### src/rtl/simon_autoplayer_pkg.sv
// Shared mode encodings, state codes and small helpers for the Simon autoplayer.
// The Simon control block decodes mode_leds with the same constants.
package simon_autoplayer_pkg;

    localparam logic [2:0] MODE_INPUT    = 3'b001;
    localparam logic [2:0] MODE_PLAYBACK = 3'b010;
    localparam logic [2:0] MODE_REPEAT   = 3'b100;
    localparam logic [2:0] MODE_DONE     = 3'b111;

    typedef enum logic [2:0] {
        ST_IDLE,
        ST_SEED,
        ST_WATCH,
        ST_REPLAY,
        ST_DONE
    } ap_state_t;

    typedef enum logic [2:0] {
        PH_IDLE,
        PH_SETUP,
        PH_HIGH,
        PH_LOW,
        PH_SAMPLE
    } pulse_ph_t;

    // x^8 + x^6 + x^5 + x^4 + 1, shifting toward the MSB
    function automatic logic [7:0] lfsr_next(input logic [7:0] s);
        return {s[6:0], s[7] ^ s[5] ^ s[4] ^ s[3]};
    endfunction

    function automatic logic [3:0] onehot2(input logic [1:0] s);
        return 4'b0001 << s;
    endfunction

    function automatic logic [3:0] rotl4(input logic [3:0] p);
        return {p[2:0], p[3]};
    endfunction

endpackage

### src/rtl/simon_pulse_gen.sv
// One player-clock transaction: SETUP, HIGH, LOW, then a single sample cycle.
// pclk_o is a flop so an asynchronous reset drops it at once.
module simon_pulse_gen
    import simon_autoplayer_pkg::*;
#(
    parameter int HIGH_CYC  = 4,
    parameter int LOW_CYC   = 4,
    parameter int SETUP_CYC = 2
) (
    input  logic clk,
    input  logic rst,
    input  logic go,
    output logic pclk_o,
    output logic sample,
    output logic idle
);

    localparam int CMAX = (HIGH_CYC > LOW_CYC)
        ? ((HIGH_CYC > SETUP_CYC) ? HIGH_CYC : SETUP_CYC)
        : ((LOW_CYC > SETUP_CYC) ? LOW_CYC : SETUP_CYC);
    localparam int CW = $clog2(CMAX) + 1;
    localparam logic [CW-1:0] SETUP_LAST = CW'(SETUP_CYC - 1);
    localparam logic [CW-1:0] HIGH_LAST  = CW'(HIGH_CYC - 1);
    localparam logic [CW-1:0] LOW_LAST   = CW'(LOW_CYC - 1);

    pulse_ph_t     r_ph, w_ph_n;
    logic [CW-1:0] r_cnt, w_cnt_n;
    logic          r_pclk, w_pclk_n;

    always_ff @(posedge clk or posedge rst) begin
        if (rst) begin
            r_ph   <= PH_IDLE;
            r_cnt  <= '0;
            r_pclk <= 1'b0;
        end else begin
            r_ph   <= w_ph_n;
            r_cnt  <= w_cnt_n;
            r_pclk <= w_pclk_n;
        end
    end

    always_comb begin
        w_ph_n   = r_ph;
        w_cnt_n  = r_cnt + 1'b1;
        w_pclk_n = r_pclk;
        unique case (r_ph)
            PH_IDLE: begin
                w_cnt_n = '0;
                if (go) w_ph_n = PH_SETUP;
            end
            PH_SETUP: if (r_cnt == SETUP_LAST) begin
                w_ph_n   = PH_HIGH;
                w_cnt_n  = '0;
                w_pclk_n = 1'b1;
            end
            PH_HIGH: if (r_cnt == HIGH_LAST) begin
                w_ph_n   = PH_LOW;
                w_cnt_n  = '0;
                w_pclk_n = 1'b0;
            end
            PH_LOW: if (r_cnt == LOW_LAST) begin
                w_ph_n  = PH_SAMPLE;
                w_cnt_n = '0;
            end
            PH_SAMPLE: begin
                w_ph_n  = PH_IDLE;
                w_cnt_n = '0;
            end
            default: begin
                w_ph_n   = PH_IDLE;
                w_cnt_n  = '0;
                w_pclk_n = 1'b0;
            end
        endcase
    end

    assign pclk_o = r_pclk;
    assign sample = (r_ph == PH_SAMPLE);
    assign idle   = (r_ph == PH_IDLE);

endmodule

### src/rtl/simon_autoplayer.sv
// Closed-loop Simon player: seeds a move, records the playback, replays it.
// The FSM, LFSR and sequence buffer live here; pulse timing is in simon_pulse_gen.
module simon_autoplayer
    import simon_autoplayer_pkg::*;
#(
    parameter int         MAX_LEN   = 16,
    parameter int         HIGH_CYC  = 4,
    parameter int         LOW_CYC   = 4,
    parameter int         SETUP_CYC = 2,
    parameter logic [7:0] SEED      = 8'hA5
) (
    input  logic       clk,
    input  logic       rst,
    input  logic       start,
    input  logic       inject_err,
    input  logic [2:0] mode_leds,
    input  logic [3:0] pattern_leds,
    output logic [3:0] pattern,
    output logic       pclk_o,
    output logic [7:0] rounds,
    output logic       busy,
    output logic       fail,
    output logic       overflow
);

    localparam int IW = $clog2(MAX_LEN) + 1;
    localparam int AW = $clog2(MAX_LEN);
    localparam logic [IW-1:0] LEN_MAX = IW'(MAX_LEN);

    ap_state_t     r_state, w_state_n;
    logic [7:0]    r_lfsr, w_lfsr_n;
    logic [IW-1:0] r_idx, w_idx_n;
    logic [IW-1:0] r_len, w_len_n;
    logic          r_inj, w_inj_n;
    logic [3:0]    r_pat, w_pat_n;
    logic [7:0]    r_rounds, w_rounds_n;
    logic          r_fail, w_fail_n;
    logic          r_ovf, w_ovf_n;
    logic [3:0]    r_mem [MAX_LEN];

    logic          w_go, w_sample, w_idle, w_active, w_last;
    logic [IW-1:0] w_idx_inc;
    logic [3:0]    w_mem_rd;

    simon_pulse_gen #(
        .HIGH_CYC (HIGH_CYC),
        .LOW_CYC  (LOW_CYC),
        .SETUP_CYC(SETUP_CYC)
    ) u_pulse (
        .clk   (clk),
        .rst   (rst),
        .go    (w_go),
        .pclk_o(pclk_o),
        .sample(w_sample),
        .idle  (w_idle)
    );

    assign w_active  = (r_state == ST_SEED) || (r_state == ST_WATCH)
                    || (r_state == ST_REPLAY);
    assign w_go      = w_active && w_idle;
    assign w_idx_inc = r_idx + 1'b1;
    assign w_mem_rd  = r_mem[r_idx[AW-1:0]];
    assign w_last    = r_inj && (w_idx_inc == r_len);

    always_ff @(posedge clk or posedge rst) begin
        if (rst) begin
            r_state  <= ST_IDLE;
            r_lfsr   <= SEED;
            r_idx    <= '0;
            r_len    <= '0;
            r_inj    <= 1'b0;
            r_pat    <= '0;
            r_rounds <= '0;
            r_fail   <= 1'b0;
            r_ovf    <= 1'b0;
        end else begin
            r_state  <= w_state_n;
            r_lfsr   <= w_lfsr_n;
            r_idx    <= w_idx_n;
            r_len    <= w_len_n;
            r_inj    <= w_inj_n;
            r_pat    <= w_pat_n;
            r_rounds <= w_rounds_n;
            r_fail   <= w_fail_n;
            r_ovf    <= w_ovf_n;
        end
    end

    // Playback is captured as the watch transaction launches
    always_ff @(posedge clk or posedge rst) begin
        if (rst) begin
            for (int i = 0; i < MAX_LEN; i++) r_mem[i] <= '0;
        end else if (r_state == ST_WATCH && w_go) begin
            r_mem[r_idx[AW-1:0]] <= pattern_leds;
        end
    end

    always_comb begin
        w_state_n  = r_state;
        w_lfsr_n   = r_lfsr;
        w_idx_n    = r_idx;
        w_len_n    = r_len;
        w_inj_n    = r_inj;
        w_pat_n    = r_pat;
        w_rounds_n = r_rounds;
        w_fail_n   = r_fail;
        w_ovf_n    = r_ovf;
        unique case (r_state)
            ST_IDLE, ST_DONE: if (start) begin
                w_state_n = ST_SEED;
                w_fail_n  = 1'b0;
                w_ovf_n   = 1'b0;
                w_idx_n   = '0;
            end
            ST_SEED: begin
                if (w_go) begin
                    w_pat_n  = onehot2(r_lfsr[1:0]);
                    w_lfsr_n = lfsr_next(r_lfsr);
                end
                if (w_sample) begin
                    w_idx_n = '0;
                    if (mode_leds == MODE_PLAYBACK) begin
                        w_state_n = ST_WATCH;
                    end else begin
                        w_state_n = ST_DONE;
                        w_fail_n  = 1'b1;
                    end
                end
            end
            ST_WATCH: begin
                if (w_go) w_pat_n = '0;
                if (w_sample) begin
                    w_idx_n = w_idx_inc;
                    if (mode_leds == MODE_PLAYBACK) begin
                        if (w_idx_inc == LEN_MAX) begin
                            w_state_n = ST_DONE;
                            w_ovf_n   = 1'b1;
                        end
                    end else if (mode_leds == MODE_REPEAT) begin
                        w_state_n = ST_REPLAY;
                        w_len_n   = w_idx_inc;
                        w_idx_n   = '0;
                        w_inj_n   = inject_err;
                    end else begin
                        w_state_n = ST_DONE;
                        w_fail_n  = 1'b1;
                    end
                end
            end
            ST_REPLAY: begin
                if (w_go) w_pat_n = w_last ? rotl4(w_mem_rd) : w_mem_rd;
                if (w_sample) begin
                    w_idx_n = w_idx_inc;
                    if (mode_leds == MODE_REPEAT && w_idx_inc < r_len) begin
                        w_state_n = ST_REPLAY;
                    end else if (mode_leds == MODE_INPUT) begin
                        w_state_n  = ST_SEED;
                        w_idx_n    = '0;
                        w_rounds_n = (r_rounds == 8'hFF) ? r_rounds
                                                         : r_rounds + 8'd1;
                    end else begin
                        w_state_n = ST_DONE;
                        w_fail_n  = 1'b1;
                    end
                end
            end
            default: w_state_n = ST_IDLE;
        endcase
        if (w_state_n == ST_DONE) w_pat_n = '0;
    end

    assign pattern  = r_pat;
    assign rounds   = r_rounds;
    assign busy     = w_active;
    assign fail     = r_fail;
    assign overflow = r_ovf;

endmodule

### config.mk
export PLATFORM = asap7
export DESIGN_NAME = simon_autoplayer
export DESIGN_NICKNAME = d
export VERILOG_FILES = /design/src/rtl/simon_autoplayer_pkg.sv /design/src/rtl/simon_pulse_gen.sv /design/src/rtl/simon_autoplayer.sv
export SDC_FILE = /design/constraint.sdc
export NUM_CORES = 1
export LEC_CHECK = 0
export ABC_AREA = 1
export BUFFER_PORTS_ARGS = -buffer_cell BUFx2_ASAP7_75t_R
export CORE_MARGIN = 3
export CORE_UTILIZATION = 30
export CORNER = TC
export CTS_CLUSTER_SIZE = 20
export DETAILED_ROUTE_END_ITERATION = 7
export HOLD_SLACK_MARGIN = 8.0
export PLACE_DENSITY_LB_ADDON = 0.25
export SLEW_MARGIN = 0
export SYNTH_ARGS = -nofsm -noshare
export SYNTH_HDL_FRONTEND = slang
export SYNTH_HIERARCHICAL = 1
export SYNTH_MINIMUM_KEEP_SIZE = 0
export SYNTH_SLANG_ARGS = --single-unit
### constraint.sdc
# times in ps, capacitances in fF
create_clock -name clk -period 500 [get_ports clk]
set_input_delay 50 -clock clk [delete_from_list [all_inputs] [get_ports clk]]
set_output_delay 50 -clock clk [all_outputs]
set_load 5 [all_outputs]
Word-level counts from Yosys, hierarchy flattened
Index checks and enable logic that the tools add are counted.
- $add $sub $neg: 3
- shift operators: 1
- muxes and demuxes: 57
- bitwise operators: 8
- equal/unequal tests: 35
- reductions and logical operators: 24
- order comparisons: 3
- operator list (kind ; count):
    64-bit bitwise mux ; 1
    3-bit two-way mux ; 16
    5-bit two-way mux ; 8
    4-bit two-way mux ; 8
    3-bit case mux with 4 select lines ; 2
    5-bit case mux with 4 select lines ; 1
    3-bit by 2-bit == test with 1-bit output (second input constant) ; 6
    4-bit binary-select mux with 4-bit select ; 1
    4-bit demux with 4-bit select ; 1
    2-bit by 1-bit inequality test with 1-bit output (second input constant) ; 8
    5-bit AND reduction ; 3
    1-bit two-way mux ; 14
    2-bit inequality test (second input constant) ; 7
    3-bit by 1-bit == test with 1-bit output (second input constant) ; 4
    3-bit == test (second input constant) ; 4
    4-bit case mux with 3 select lines ; 1
    4-bit AND reduction ; 3
    10-bit AND reduction ; 1
    3-bit by 2-bit inequality test with 1-bit output (second input constant) ; 3
    8-bit by 1-bit adder with 8-bit output (second input constant) ; 1
    8-bit == test (second input constant) ; 1
    4-bit nonzero test ; 2
    3-bit zero test ; 2
    3-bit case mux with 2 select lines ; 1
    other kinds (21) ; 32
- bits in registers: 107
- logic and storage cells: 159

Logic depth before layout (Yosys ltp)
Gate-level depths: netlist of the first run.
- depth after elaboration: 9
- gate-level depth with buffers: 12

Modules after synthesis
The synthesis of the first run kept the hierarchy.
- by module, submodules not included (module ; area an instance (µm²) ; cells each ; times used):
    simon_autoplayer ; 84.316 ; 599 ; 1
    simon_pulse_gen ; 7.596 ; 52 ; 1

Least setup slack after synthesis of the first run
OpenSTA, ideal clock, no wires.
- path kind: register to register
- from: register r_idx[0]
- to: register r_pat[0] (netlist: pattern[0])
- slack: 164.8 ps
- cell stages (with the launch flop): 11
- path buffers: 0
- data arrival time: 306.9 ps
- cells stage by stage: DFFASRHQNx1 -> INVx2 -> NAND2x2 -> OAI21x1 -> AOI21x1 -> NOR2x2 -> NAND2x2 -> NOR2x1 -> AOI21x1 -> AOI21x1 -> NOR3x1
- longest elaborated chain between the ends: 9
- RTL lines (item ; RTL line ; RTL):
    from (decl) ; simon_autoplayer.sv:32 ; logic [IW-1:0] r_idx, w_idx_n;
    from (signal assigned) ; simon_autoplayer.sv:79 ; r_idx <= w_idx_n;
    5-bit by 1-bit adder with 5-bit output ; simon_autoplayer.sv:61 ; assign w_idx_inc = r_idx + 1'b1;
    5-bit less-than comparator / 5-bit == test (equally long branches) ; simon_autoplayer.sv:154, simon_autoplayer.sv:135 ;
    1-bit logical AND / 3-bit two-way mux (equally long branches) ; simon_autoplayer.sv:154, simon_autoplayer.sv:135 ;
    3-bit two-way mux, on equally long branches ; simon_autoplayer.sv:154, simon_autoplayer.sv:134 ;
    3-bit two-way mux, on equally long branches ; simon_autoplayer.sv:152, simon_autoplayer.sv:132 ;
    3-bit case mux with 4 select lines ; simon_autoplayer.sv:108 ; unique case (r_state)
    3-bit == test ; simon_autoplayer.sv:169 ; if (w_state_n == ST_DONE) w_pat_n = '0;
    3-bit by 2-bit inequality test with 1-bit output (no line) / 4-bit nonzero test (equally long branches) ; n/a ;
    4-bit AND reduction (no line) ; n/a ;
    to (signal assigned) ; simon_autoplayer.sv:82 ; r_pat <= w_pat_n;
    to (decl) ; simon_autoplayer.sv:35 ; logic [3:0] r_pat, w_pat_n;
Several ways; a longest one is shown, not always the timed one. The select of a mux whose other input is x is not followed.
A chain may end at the register's enable or synchronous reset.

Worst setup path in the final report of the first run
- from: register r_idx[0]
- to: register r_pat[0] (netlist: pattern[0])
- longest elaborated chain between the ends: 9
- RTL lines (item ; RTL line ; RTL):
    5-bit by 1-bit adder with 5-bit output (*) ; simon_autoplayer.sv:61 ;
    5-bit less-than comparator / 5-bit == test (equally long branches) ; simon_autoplayer.sv:154, simon_autoplayer.sv:135 ;
    1-bit logical AND / 3-bit two-way mux (equally long branches) ; simon_autoplayer.sv:154, simon_autoplayer.sv:135 ;
    3-bit two-way mux, on equally long branches ; simon_autoplayer.sv:154, simon_autoplayer.sv:134 ;
    3-bit two-way mux, on equally long branches ; simon_autoplayer.sv:152, simon_autoplayer.sv:132 ;
    3-bit case mux with 4 select lines (*) ; simon_autoplayer.sv:108 ;
    named net w_state_n[2] ; simon_autoplayer.sv:30 ; ap_state_t r_state, w_state_n;
    3-bit == test (*) ; simon_autoplayer.sv:169 ;
    3-bit by 2-bit inequality test with 1-bit output (no line) / 4-bit nonzero test (equally long branches) ; n/a ;
    4-bit AND reduction (no line) ; n/a ;
Mark *: on every way through the listed nets, which the timed path passes. The rest lies on a longest branch. The select of a mux whose other input is x is not followed.

==> results of run 1 <==
Yosys cell counts, types with 2 or more instances:
master,number,area share (%)
NAND2x2,6,0.95
OAI22x1,15,2.4
OR3x1,8,0.76
AND4x1,2,0.22
AND2x2,17,1.6
TIEHIx1,2,0.095
NAND2x1,34,3.2
OA21x2,3,0.33
NAND3x1,7,1.2
XNOR2x2,3,0.52
NAND3x2,2,0.63
BUFx6f,4,0.63
NOR3x1,19,3.3
OAI21x1,38,4.8
AO32x1,4,0.51
INVx1,72,3.4
NOR2x1,117,11
BUFx2,21,1.7
AOI21x1,28,3.6
INVx2,2,0.13
DFFASRHQNx1,107,44
INVx4,3,0.29
OA211x2,2,0.25
AND3x1,22,2.1
AO21x1,92,8.8
NOR2x2,5,0.79
XOR2x2,8,1.4
cell families (layout without fill, tap and decap cells):
group,Yosys count,in the layout,synth area share [%]
other,2,107,0.09518
and+or+nand+nor,242,242,26.35
buffers and inverters,106,130,6.710
xor gates and xnor gates,11,11,1.919
AOI/OAI and AO/OA,183,183,20.80
DFF,107,107,44.13
sequential cells by signal, indices dropped and copies added, names as in the netlist:
register        flops
pattern             4
overflow            1
r_idx               5
fail                1
r_lfsr              8
rounds              8
r_state             3
u_pulse/r_ph        3
r_mem              64
r_inj               1
u_pulse/r_cnt       3
r_len               5
u_pulse/pclk_o      1
where the power goes:
group | switching (mW) | total (mW) | internal, mW
clock network | 0.0921 | 0.142 | 0.0500
registers | 0.0292 | 0.215 | 0.186
logic | 0.186 | 0.280 | 0.0943
total | 0.307 | 0.638 | 0.330
repair_timing:
item | CTS | global route
hold buffers | 3 | 0
hold endpoints to repair | 8 | 0
resized for setup | 0 | 0
area by class of cell:
cell class                      count  area share, %
Clock buffer                       11          1.171
Clock inverter                      5         0.5425
Inverter                           79          3.655
Multi-Input combinational cell    436          44.15
Sequential cell                   107          39.71
Tap cell                          126          3.597
Tie cell                          107          4.582
Timing Repair Buffer               35          2.584
per-layer routing:
layer	vias to the layer above	global-route usage [%]	wire length [um]
M4	19	1.080	92
M7	-	0	0
M5	0	0.6046	24
M3	179	7.541	852
M6	0	0	0
M2	3309	10.29	846
M1	2260	-	-
worst min-delay path: cells and delay by family:
| family | cells | cell delay (ps) |
|---|---|---|
| buf+inv | 2 | 32 |
| compound gates | 1 | 20 |
worst paths after layout:
check / from / endpoint / slack, ps / cells past startpoint
hold reg to reg: u_pulse/pclk_o$_DFFE_PP0P_ / u_pulse/pclk_o$_DFFE_PP0P_ / 55 / 1
hold / removal: inject_err / r_inj$_DFFE_PP0P_ / 14 / 3
min in group asynchronous: rst / u_pulse/pclk_o$_DFFE_PP0P_ / 25 / 4
max in group asynchronous: rst / r_mem[31]$_DFFE_PP0P_ / 340 / 4
setup reg to reg: r_idx[0]$_DFFE_PP0P_ / pattern[0]$_DFFE_PP0P_ / 84 / 10
setup / recovery: r_idx[0]$_DFFE_PP0P_ / pattern[0]$_DFFE_PP0P_ / 84 / 10
stage by stage:
step | utilization (%) | instance area [um2] | hold slack, ps
after floorplan | - | 96.51 | 43.58
after global placement | 33.76 | 100.2 | 56.83
after detailed placement | 33.76 | 100.2 | 56.94
after global routing | 34.42 | 102.1 | 9.000
after CTS | 34.42 | 102.1 | 12.06
final | 34.42 | 102.1 | 13.67
==> flow_metrics.tcl, run 1 <==
set metrics [dict create \
    status "completed" \
    synth_cells 651 \
    maxCapViolCount 0 \
    cpMostUsedCell "OAI21x1" \
    yosysWarnings 33 \
    worstMarginPinSlew_ps 172.3 \
    grtUsageTotal_pct 4.026 \
    place_congestion 0.5467 \
    vias_per_cell 6.365 \
    drt-initial-drc-count 92 \
    rsz0062_at_grt "no" \
    slew_viol_final 0 \
    cp-start-kind "flop" \
    route.detailed.drc 0 \
    crit_slowest_cell "DFFASRHQNx1" \
    synthFlopType "DFFASRHQNx1" \
    clkTransAtPathRegs_ps 33 \
    yosysUniqueCellTypes 35 \
    crit_chain "INVx2 > NAND2x2 > OAI21x1 > AOI21x1 > NOR2x2 > NAND2x2 > OAI21x1 > NAND2x1 > OAI21x1 > NOR3x1" \
    slew_headroom_pct 46.14 \
    cts.sinks 107 \
    cts_max_path_buffers 2 \
    die_width_um 23.50 \
    io_buffers 26 \
    root_buffer "BUFx4" \
    dr.pass1.iters 3 \
    wl_um 1816 \
    powerDensity_nw_per_um2 6246 \
    cp_slowest_stage_delay_ps 126 \
    mostFrequentLayoutCell "NOR2x1" \
    n_antenna_cell 0 \
    fin_cells 906 \
    dpl.cell_count 887 \
    h-tree-depth 3 \
    crit_path_end_kind "flop" \
    antenna_left 0 \
    cp_max_fo 14 \
    overflow 0 \
    fin_skew_ps 5.830 \
    cts_setup_buffers 0 \
    die_h_um 23.50 \
    final_cell_mix "NOR2x1 (117), DFFASRHQNx1 (107), TIEHIx1 (107), AO21x1 (92), INVx1 (71)" \
    fin_crit_sh_pct 83.15 \
    crit_type "reg -> reg" \
    peakVddDrop_uv 1520 \
    grt_pass1_wl_um 2900 \
    worst-path-buf-inv 1 \
    hold_viol 0 \
    cts_tree "done" \
    ys_seq_area_share_pct 44.13 \
    crit_arrival_ps 464 \
    area_growth_syn_to_layout_pct 11.12 \
    finalSetupTns_ps 0 \
    dp_slack_ps 89.10 \
    start_util_pct 30.98 \
    ys_ff_latch 107 \
    numCtsBuffers 9 \
    setup_ws_ps 84.24 \
    finalSetupViolations 0 \
    layout.nets 786 \
    synth_area_um2 91.91 \
    synthArstFlopShare_pct 100.0 \
    grt_pass1_vias 5225 \
    grt_max_degree 49 \
    core_area_um2 296.7 \
    crit_required_ps 549 \
    multi_input_area_um2 45.10 \
    clock_latency_ps 70 \
    final-seq-area_um2 40.56 \
    place_hpwl_um 1337 \
    fmax_mhz 2405 \
    leakagePower_nw 73.73 \
    num_rows 63 \
    avgSynthCellArea_um2 0.1412 \
    total_power_mw 0.6379 \
    die_area_um2 552.4 \
    fillers 1414 \
    io_pins 27 \
    finalCriticalPeriod_ps 415.8 \
    cp_top_family "simple AND/OR/NAND/NOR gates" \
    hold_class "in -> reg" \
    vias 5767 \
    wire_per_inst_um 2.004 \
    drive_above_1_share_pct 13.72 \
]
(Power assumes the default switching activity.)
==> run 2, diff against run 1 <==
- clock period: 500 -> 420 ps (I/O delays scaled with it)
==> run 2 against run 1 <==
Against the previous run: fmax rose by 7.1%; worst setup slack got worse by 52 ps; clock power hardly changed; clock skew rose by 1.5 ps; power grew 15%; combinational power grew 21%; routed wire length grew 1.6%; die area is the same; cell count increased by 0.33%; critical path depth down 1; via count increased by 1.5%; clock-buffer cell count down 2.
==> flow_metrics.tcl, run 2 (synthesis gave the netlist of run 1 again) <==
set metrics [dict create \
    crit_arrival_ps 436 \
    root_buffer "BUFx4" \
    status "completed" \
    numCtsBuffers 9 \
    grt_pass1_vias 5254 \
    hold_viol 0 \
    largest_register_ffs 64 \
    hold_ws_ps 14.75 \
    grt_pass1_wl_um 2908 \
    core_area_um2 296.7 \
    reg2reg_to "pattern[2]$_DFFE_PP0P_" \
    vias_per_cell 6.437 \
    ctsResizeCount 0 \
    fin_skew_ps 7.364 \
    min_from "start" \
    seqPwrFrac_pct 34.6 \
    reg2reg_depth 9 \
    clkPwrFrac_pct 19.4 \
    cp_slowest_stage_delay_ps 103 \
    antenna_left 0 \
    powerDensity_nw_per_um2 7190 \
    place_hpwl_um 1349 \
    overflow 0 \
    crit_path_end "pattern[2]$_DFFE_PP0P_" \
    leakagePower_nw 74.15 \
    dr.pass1.iters 4 \
    die_h_um 23.50 \
    die_width_um 23.50 \
    drt-initial-drc-count 100 \
    cp-start-kind "flop" \
    switching_share_pct 48.49 \
    total_power_mw 0.7350 \
    rsz0062_at_grt "no" \
    cts_setup_buffers 0 \
    grt_max_degree 63 \
    io_pins 27 \
    route.detailed.drc 0 \
    cp_max_fo 10 \
    cts.sinks 107 \
    peakVddDrop_uv 1953 \
    grtUsageTotal_pct 4.077 \
    finalCriticalPeriod_ps 388.2 \
    r2r_slack_ps 32 \
    finalSetupTns_ps 0 \
    worstMarginPinSlew_ps 243.2 \
    p_int_mw 0.3785 \
    num_rows 63 \
    worstSetupStartpoint "r_idx[1]$_DFFE_PP0P_" \
    slew_viol_final 0 \
    worstReg2RegStart "r_idx[1]$_DFFE_PP0P_" \
    h-tree-depth 3 \
    crit_path_end_kind "flop" \
    crit_required_ps 468 \
    final_cell_mix "NOR2x1 (117), DFFASRHQNx1 (107), TIEHIx1 (107), AO21x1 (92), INVx1 (71)" \
    maxCapViolCount 0 \
    place_congestion 0.5360 \
    layout.nets 791 \
    hold_class "in -> reg" \
    comb_power_share_pct 46.0 \
    die_area_um2 552.4 \
    fin_crit_sh_pct 92.42 \
    drive_above_1_share_pct 14.05 \
    io_buffers 26 \
    power_switching_mw 0.3564 \
    vias 5851 \
    wire_per_inst_um 2.030 \
    area_growth_syn_to_layout_pct 11.22 \
    clock_latency_ps 70 \
    largest-register "r_mem" \
    mostFrequentLayoutCell "NOR2x1" \
    crit_chain "NOR2x2 > NAND2x1 > NAND3x1 > NAND2x1 > NAND3x1 > NOR2x1 > AOI21x1 > AOI21x1 > NOR3x1" \
    start_util_pct 30.98 \
    slew_headroom_pct 23.99 \
    crit_slowest_cell "DFFASRHQNx1" \
    clkTransAtPathRegs_ps 29 \
    cts_max_path_buffers 2 \
    cts_tree "done" \
    fmax_mhz 2576 \
    n_antenna_cell 0 \
    finalSetupViolations 0 \
    wl_um 1845 \
    crit_type "reg -> reg" \
]
[run 2: changes by cell type in the layout (fill, tap and decap cells not counted)]
cell,before,now
INVx4,3,4
INVx5,3,1
BUFx3,6,9
INVx6,3,0
INVx3,2,6
[run 2: through the flow]
stage / std cells / utilization [%] / area, um2 / setup slack (ps)
2_1_floorplan: 756 / - / 96.52 / 84.78
3_3_place_gp: 891 / 33.92 / 100.6 / 35.61
3_5_place_dp: 891 / 33.92 / 100.6 / 31.38
4_1_cts: 909 / 34.45 / 102.2 / 30.10
5_1_grt: 909 / 34.45 / 102.2 / 11.31
6_report: 909 / 34.45 / 102.2 / 31.82
[run 2: final cells by class]
cell class	instances	area, um2
timing repair buffer	40	3.178
multi-input combinational	436	45.10
tie	107	4.680
inverter	79	3.732
sequential	107	40.56
clock buffer	9	0.9185
tap	126	3.674
fill	1489	194.5
clock inverter	5	0.3791
[run 2: routing by layer]
layer	wire length (um)	global-route usage (%)
M7	0	0
M6	0	0
M5	48	1.017
M4	82	1.004
M3	879	7.753
M2	834	10.03
[run 2: critical path, delay by kind of cell (launching register included)]
family	cells	cell delay [ps]
DFF	1	103
and+or+nand+nor	7	226
AOI/OAI and AO/OA	2	35
[run 2: how the worst min path moves through the flow]
stage,end,cells after the start
2_1_floorplan,u_pulse/pclk_o$_DFFE_PP0P_,1
3_3_place_gp,r_lfsr[7]$_DFFE_PP1P_,1
3_5_place_dp,r_lfsr[3]$_DFFE_PP0P_,1
4_1_cts,fail$_DFFE_PP0P_,3
5_1_grt,fail$_DFFE_PP0P_,3
6_report,fail$_DFFE_PP0P_,3
[run 2: timing repair]
| item | 4_1_cts | 5_1_grt |
|---|---|---|
| setup endpoints to repair | 0 | 0 |
| hold buffers | 4 | 0 |
| hold endpoints to repair | 8 | 0 |
[run 2: power groups by stage]
stage | clock network [mW] | registers, mW | logic (mW)
final | 0.143 | 0.254 | 0.338
after global routing | 0.157 | 0.256 | 0.360
after CTS | 0.149 | 0.254 | 0.343
after detailed placement | 0 | 0.261 | 0.342
after global placement | 0 | 0.261 | 0.342
after floorplan | 0 | 0.251 | 0.306
